[src/rtl/gpu_pkg.sv]
// Shared geometry-path types and constants for the vertex homogenizer.
// Provides the Q8.8 coordinate width, the W=1.0 constant, batch size and
// the packed vertex type {x,y,z}.
package gpu_pkg;

    localparam int COORD_W       = 16;
    localparam int VTX_PER_BATCH = 4;

    // Q8.8 representation of 1.0, used for the homogeneous W row.
    localparam logic signed [COORD_W-1:0] W_ONE = 16'sh0100;

    typedef struct packed {
        logic signed [COORD_W-1:0] x;
        logic signed [COORD_W-1:0] y;
        logic signed [COORD_W-1:0] z;
    } vertex_t;

endpackage

[src/rtl/vtx_bank.sv]
// One batch bank: 4 columns of {x,y,z} plus the real-vertex count.
// Ports: clk/rst (sync active-low clear), wr_en/wr_idx/close/vtx write side,
//        col[]/count read side (plain registers, no read latency).
module vtx_bank
    import gpu_pkg::*;
(
    input  logic        clk,
    input  logic        rst,
    input  logic        wr_en,
    input  logic [1:0]  wr_idx,
    input  logic        close,
    input  vertex_t     vtx,
    output vertex_t     col [VTX_PER_BATCH],
    output logic [2:0]  count
);

    always_ff @(posedge clk) begin
        if (!rst) begin
            for (int c = 0; c < VTX_PER_BATCH; c++) begin
                col[c] <= '0;
            end
            count <= '0;
        end else if (wr_en) begin
            // The closing vertex is replicated into every remaining column so
            // padded primitives are degenerate rather than garbage.
            for (int c = 0; c < VTX_PER_BATCH; c++) begin
                if (c == int'(wr_idx) || (close && c > int'(wr_idx))) begin
                    col[c] <= vtx;
                end
            end
            if (close) begin
                count <= {1'b0, wr_idx} + 3'd1;
            end
        end
    end

endmodule

[src/rtl/vertex_homogenizer.sv]
// Packs a serial (X,Y,Z) stream into column-major 4x4 homogeneous blocks
// (row 4 = W = 1.0) using a ping-pong pair of vtx_bank instances.
// Ports: CLK/rst (sync active-low), in_* vertex input with in_ready,
//        out_valid/out_ready block handshake, out_count, d11..d44 (dRC).
module vertex_homogenizer
    import gpu_pkg::*;
#(
    parameter int                        COORD_W = 16,
    parameter logic signed [COORD_W-1:0] W_ONE   = 16'sh0100
) (
    input  logic                      CLK,
    input  logic                      rst,
    input  logic                      in_valid,
    output logic                      in_ready,
    input  logic signed [COORD_W-1:0] in_x,
    input  logic signed [COORD_W-1:0] in_y,
    input  logic signed [COORD_W-1:0] in_z,
    input  logic                      in_last,
    output logic                      out_valid,
    input  logic                      out_ready,
    output logic [2:0]                out_count,
    output logic signed [COORD_W-1:0] d11, d12, d13, d14,
    output logic signed [COORD_W-1:0] d21, d22, d23, d24,
    output logic signed [COORD_W-1:0] d31, d32, d33, d34,
    output logic signed [COORD_W-1:0] d41, d42, d43, d44
);

    logic        wr_bank;
    logic        rd_bank;
    logic [1:0]  wr_idx;
    logic [1:0]  full;

    logic        accept;
    logic        close;
    logic        pop;
    vertex_t     vtx;

    vertex_t     col0 [VTX_PER_BATCH];
    vertex_t     col1 [VTX_PER_BATCH];
    logic [2:0]  cnt0;
    logic [2:0]  cnt1;

    // Last presented block, so the outputs stay put while nothing is valid
    // even after the presented bank has been reused for new input.
    vertex_t     hold_col [VTX_PER_BATCH];
    logic [2:0]  hold_cnt;
    logic signed [COORD_W-1:0] hold_w;

    vertex_t     show [VTX_PER_BATCH];
    logic signed [COORD_W-1:0] w_out;

    // in_ready depends only on the registered full flag, so a bank being
    // presented can never be overwritten and out_ready has no path here.
    assign in_ready  = !full[wr_bank];
    assign out_valid = full[rd_bank];
    assign accept    = in_valid && in_ready;
    assign close     = accept && (wr_idx == 2'd3 || in_last);
    assign pop       = out_valid && out_ready;
    assign vtx       = '{x: in_x, y: in_y, z: in_z};

    vtx_bank u_bank0 (
        .clk    (CLK),
        .rst    (rst),
        .wr_en  (accept && !wr_bank),
        .wr_idx (wr_idx),
        .close  (close),
        .vtx    (vtx),
        .col    (col0),
        .count  (cnt0)
    );

    vtx_bank u_bank1 (
        .clk    (CLK),
        .rst    (rst),
        .wr_en  (accept && wr_bank),
        .wr_idx (wr_idx),
        .close  (close),
        .vtx    (vtx),
        .col    (col1),
        .count  (cnt1)
    );

    // Close targets wr_bank (not full) and pop targets rd_bank (full), so the
    // two never touch the same flag bit in one cycle.
    always_ff @(posedge CLK) begin
        if (!rst) begin
            wr_bank <= 1'b0;
            rd_bank <= 1'b0;
            wr_idx  <= 2'd0;
            full    <= 2'b00;
        end else begin
            if (accept) begin
                if (close) begin
                    full[wr_bank] <= 1'b1;
                    wr_bank       <= !wr_bank;
                    wr_idx        <= 2'd0;
                end else begin
                    wr_idx <= wr_idx + 2'd1;
                end
            end
            if (pop) begin
                full[rd_bank] <= 1'b0;
                rd_bank       <= !rd_bank;
            end
        end
    end

    always_ff @(posedge CLK) begin
        if (!rst) begin
            for (int c = 0; c < VTX_PER_BATCH; c++) begin
                hold_col[c] <= '0;
            end
            hold_cnt <= '0;
            hold_w   <= '0;
        end else begin
            if (out_valid) begin
                for (int c = 0; c < VTX_PER_BATCH; c++) begin
                    hold_col[c] <= rd_bank ? col1[c] : col0[c];
                end
                hold_cnt <= rd_bank ? cnt1 : cnt0;
            end
            if (accept) begin
                hold_w <= W_ONE;
            end
        end
    end

    always_comb begin
        for (int c = 0; c < VTX_PER_BATCH; c++) begin
            show[c] = hold_col[c];
            if (out_valid) begin
                show[c] = rd_bank ? col1[c] : col0[c];
            end
        end
        out_count = hold_cnt;
        w_out     = hold_w;
        if (out_valid) begin
            out_count = rd_bank ? cnt1 : cnt0;
            w_out     = W_ONE;
        end
    end

    assign d11 = show[0].x;
    assign d12 = show[1].x;
    assign d13 = show[2].x;
    assign d14 = show[3].x;
    assign d21 = show[0].y;
    assign d22 = show[1].y;
    assign d23 = show[2].y;
    assign d24 = show[3].y;
    assign d31 = show[0].z;
    assign d32 = show[1].z;
    assign d33 = show[2].z;
    assign d34 = show[3].z;
    assign d41 = w_out;
    assign d42 = w_out;
    assign d43 = w_out;
    assign d44 = w_out;

endmodule

[config.mk]
export PLATFORM = asap7
export DESIGN_NAME = vertex_homogenizer
export DESIGN_NICKNAME = d
export VERILOG_FILES = /design/src/rtl/gpu_pkg.sv /design/src/rtl/vtx_bank.sv /design/src/rtl/vertex_homogenizer.sv
export SDC_FILE = /design/constraint.sdc
export NUM_CORES = 1
export LEC_CHECK = 0
export BUFFER_PORTS_ARGS = -buffer_cell BUFx2_ASAP7_75t_R
export CORE_MARGIN = 1
export CORE_UTILIZATION = 30
export CORNER = TC
export DETAILED_ROUTE_END_ITERATION = 16
export GPL_TIMING_DRIVEN = 0
export PLACE_DENSITY = 0.53
export SETUP_SLACK_MARGIN = 5.0
export SLEW_MARGIN = 10
export SYNTH_ARGS = -nofsm -noshare
export SYNTH_HDL_FRONTEND = slang
export SYNTH_SLANG_ARGS = --single-unit
[constraint.sdc]
# times in ps, capacitances in fF
create_clock -name CLK -period 735 [get_ports CLK]
set_input_delay 147 -clock CLK [delete_from_list [all_inputs] [get_ports CLK]]
set_output_delay 147 -clock CLK [all_outputs]
set_load 0.5 [all_outputs]
==> impl_metrics.json <==
{
  "cts_max_level": 2,
  "dp_cells": 3537,
  "grt_pass1_vias": 22900,
  "slowest_stage": "DFFHQNx1",
  "max_stage_delay_ps": 57,
  "hpwl_mm": 8.44,
  "peakVddDrop_v": 0.00221,
  "cts_root_buf": "BUFx8",
  "outcome": "complete, no violations",
  "grt_max_degree": 24,
  "syn-cell-area_um2": 373,
  "die-width_um": 37.2,
  "tns_ps": 0,
  "drt_first_pass_iters": 4,
  "yosys.area.top_type": "DFFHQNx1",
  "arrival_ps": 415,
  "p_leak_uw": 0.417,
  "synth.avg_cell_area_um2": 0.129,
  "cp.required_ps": 588,
  "cts.sinks": 592,
  "cts_tree": "done",
  "layout_common_cells": "592 x DFFHQNx1, 583 x OA211x2, 545 x BUFx2",
  "area_growth_pct": 12.2,
  "final-setup-viol-count": 0,
  "fin_crit_sh_pct": 76.4,
  "cp_common_cell": "BUFx2",
  "grt_pass1_wl_mm": 16.2,
  "cts_hold_buf": 0,
  "drc": 0,
  "start_util_pct": 30.2,
  "crit_chain": "BUFx6f > AND2x2 > AO21x1 > BUFx6f > BUFx2 > BUFx2 > AO21x2 > BUFx2",
  "wl_mm": 12.0,
  "cts_buffer_depth": 3,
  "wl_per_cell_um": 3.32,
  "ant_nets": 0,
  "fin_skew_ps": 8.48,
  "layout_min_cycle_time_ps": 562,
  "yosysUniqueCellTypes": 24,
  "crit_type": "reg2out",
  "grt_util_m3_pct": 19.1,
  "layout-drive-gt1-share_pct": 47.3,
  "ys_seq_elements": 592,
  "gp_congestion": 0.576,
  "n_antenna_cell": 0,
  "rsz0062_at_grt": "false",
  "yosys.area.top_type_share_pct": 46.3,
  "ys_top_cells_by_area": "DFFHQNx1 46%, OA211x2 18%, NAND2x1 13%",
  "powerDensity_mw_per_mm2": 5360,
  "use_m4_pct": 3.22,
  "grt.overflow.total": 0,
  "ys_seq_area_share_pct": 46.3,
  "hold_path_class": "reg2reg",
  "setup_ws_ps": 173,
  "tightest_slew_ps": 92.8,
  "floorplan.die_area_mm2": 0.00139,
  "clock_latency_ps": 95,
  "drt-vias-per-instance": 7.62,
  "drt_iter0_drc": 663,
  "place_area_um2": 403,
  "stdcell_count": 3598,
  "grt.total_usage_pct": 9.95,
  "die_h_um": 37.2,
  "final_util_pct": 33.8,
  "m2_usage_pct": 24.2,
  "clock.fmax_mhz": 1780,
  "critPathMaxFanout": 10,
  "clk_pin_slew_ps": 17,
  "slew_headroom_pct": 71.0,
  "cts_setup_buffers": 0,
  "ctsResizeCount": 0,
  "syn_inst": 2900,
  "final-hold-violation-count": 0,
  "pin_count": 314,
  "final_common_cell": "DFFHQNx1",
  "critical_path.top_delay_family": "buffers and inverters",
  "dr_total_vias": 27400,
  "yosys_warnings": 1,
  "drv_slew": 0,
  "critPathBufInv": 5,
  "fin_nets": 3302,
  "core_area_mm2": 0.00124,
  "crit_path_start_kind": "register",
  "dp_worst_setup_slack_ps": 272,
  "fp-row-count": 130,
  "busiest_layer": "M2",
  "cp-end-kind": "output pin",
  "cts_buffers": 36,
  "maxCapViolCount": 0,
  "final_area_um2": 418,
  "port-buffer-count": 252
}
[metal layers]
metal / vias to the layer above / routed length, µm
M4: 264 / 1200
M1: 10100 / -
M7: - / 0
M3: 1661 / 5400
M2: 15400 / 4940
M5: 2 / 418
M6: 0 / 0
[power by group]
group	leakage, µW	internal (µW)	switching, µW
clock	0.0226	409	351
sequential	0.131	1050	38.1
combinational	0.263	185	206
total	0.417	1650	595
[tightest hold or removal path: stages, from the launching register on]
cell	delay, ps
DFFHQNx1	60
NAND2x1	12
AND3x1	17
[layout make-up]
cell class / instances / area, µm²
Tie cell: 60 / 2.62
Fill cell: 5956 / 818
Multi-Input combinational cell: 1600 / 160
Timing Repair Buffer: 252 / 18.4
Clock buffer: 55 / 14.3
Inverter: 400 / 17.6
Sequential cell: 592 / 173
Buffer: 307 / 22.9
Tap cell: 326 / 9.51
Clock inverter: 6 / 0.714
[sequential cells by signal, summed over array words and instances, names as in the netlist, 2 cells and up]
signal,count
u_bank1.count,3
u_bank1.col,192
u_bank0.count,3
hold_cnt,3
wr_idx,2
full,2
hold_col,192
u_bank0.col,192
[synth_stat cells]
cell type / count
AND5x1: 1
NOR2x1: 4
NAND3x1: 1
OR3x1: 3
BUFx6f: 4
BUFx3: 15
NAND2x1: 541
TIELOx1: 1
AO32x1: 2
BUFx2: 288
AND4x1: 2
AND3x1: 5
OA31x2: 1
OAI21x1: 4
INVx5: 1
AOI21x1: 1
DFFHQNx1: 592
INVx1: 399
OA21x2: 2
AO21x2: 140
XOR2x2: 1
OA211x2: 583
AO21x1: 108
AND2x2: 201
[stage by stage]
stage	total power, µW	hold WS, ps
6_report	2240	74.5
5_1_grt	2290	76.5
3_5_place_dp	1510	72.4
2_1_floorplan	1400	69.8
4_1_cts	2250	73.2
3_3_place_gp	1510	72.8
[kinds of logic (layout without fill, tap and decap cells)]
family	Yosys count	count (layout)	synth area share, %
AO/OA/AOI/OAI	841	841	24.9
XOR/XNOR	1	1	0.0430
flip-flops	592	592	46.3
other	1	60	0.0117
AND/OR/NAND/NOR	758	758	17.8
buffers and inverters	707	1020	10.9
[worst paths after layout]
kind                             start                      endpoint  slack, ps  depth (start not counted)
hold / removal    wr_bank$_SDFFE_PN0P_          wr_bank$_SDFFE_PN0P_         75                          2
setup reg to reg  wr_bank$_SDFFE_PN0P_  u_bank1.col[45]$_SDFFE_PN0P_        397                          6
setup / recovery  rd_bank$_SDFFE_PN0P_                        d14[4]        173                          8
hold reg to reg   wr_bank$_SDFFE_PN0P_          wr_bank$_SDFFE_PN0P_         75                          2
Power figures use the tool's default switching activity.
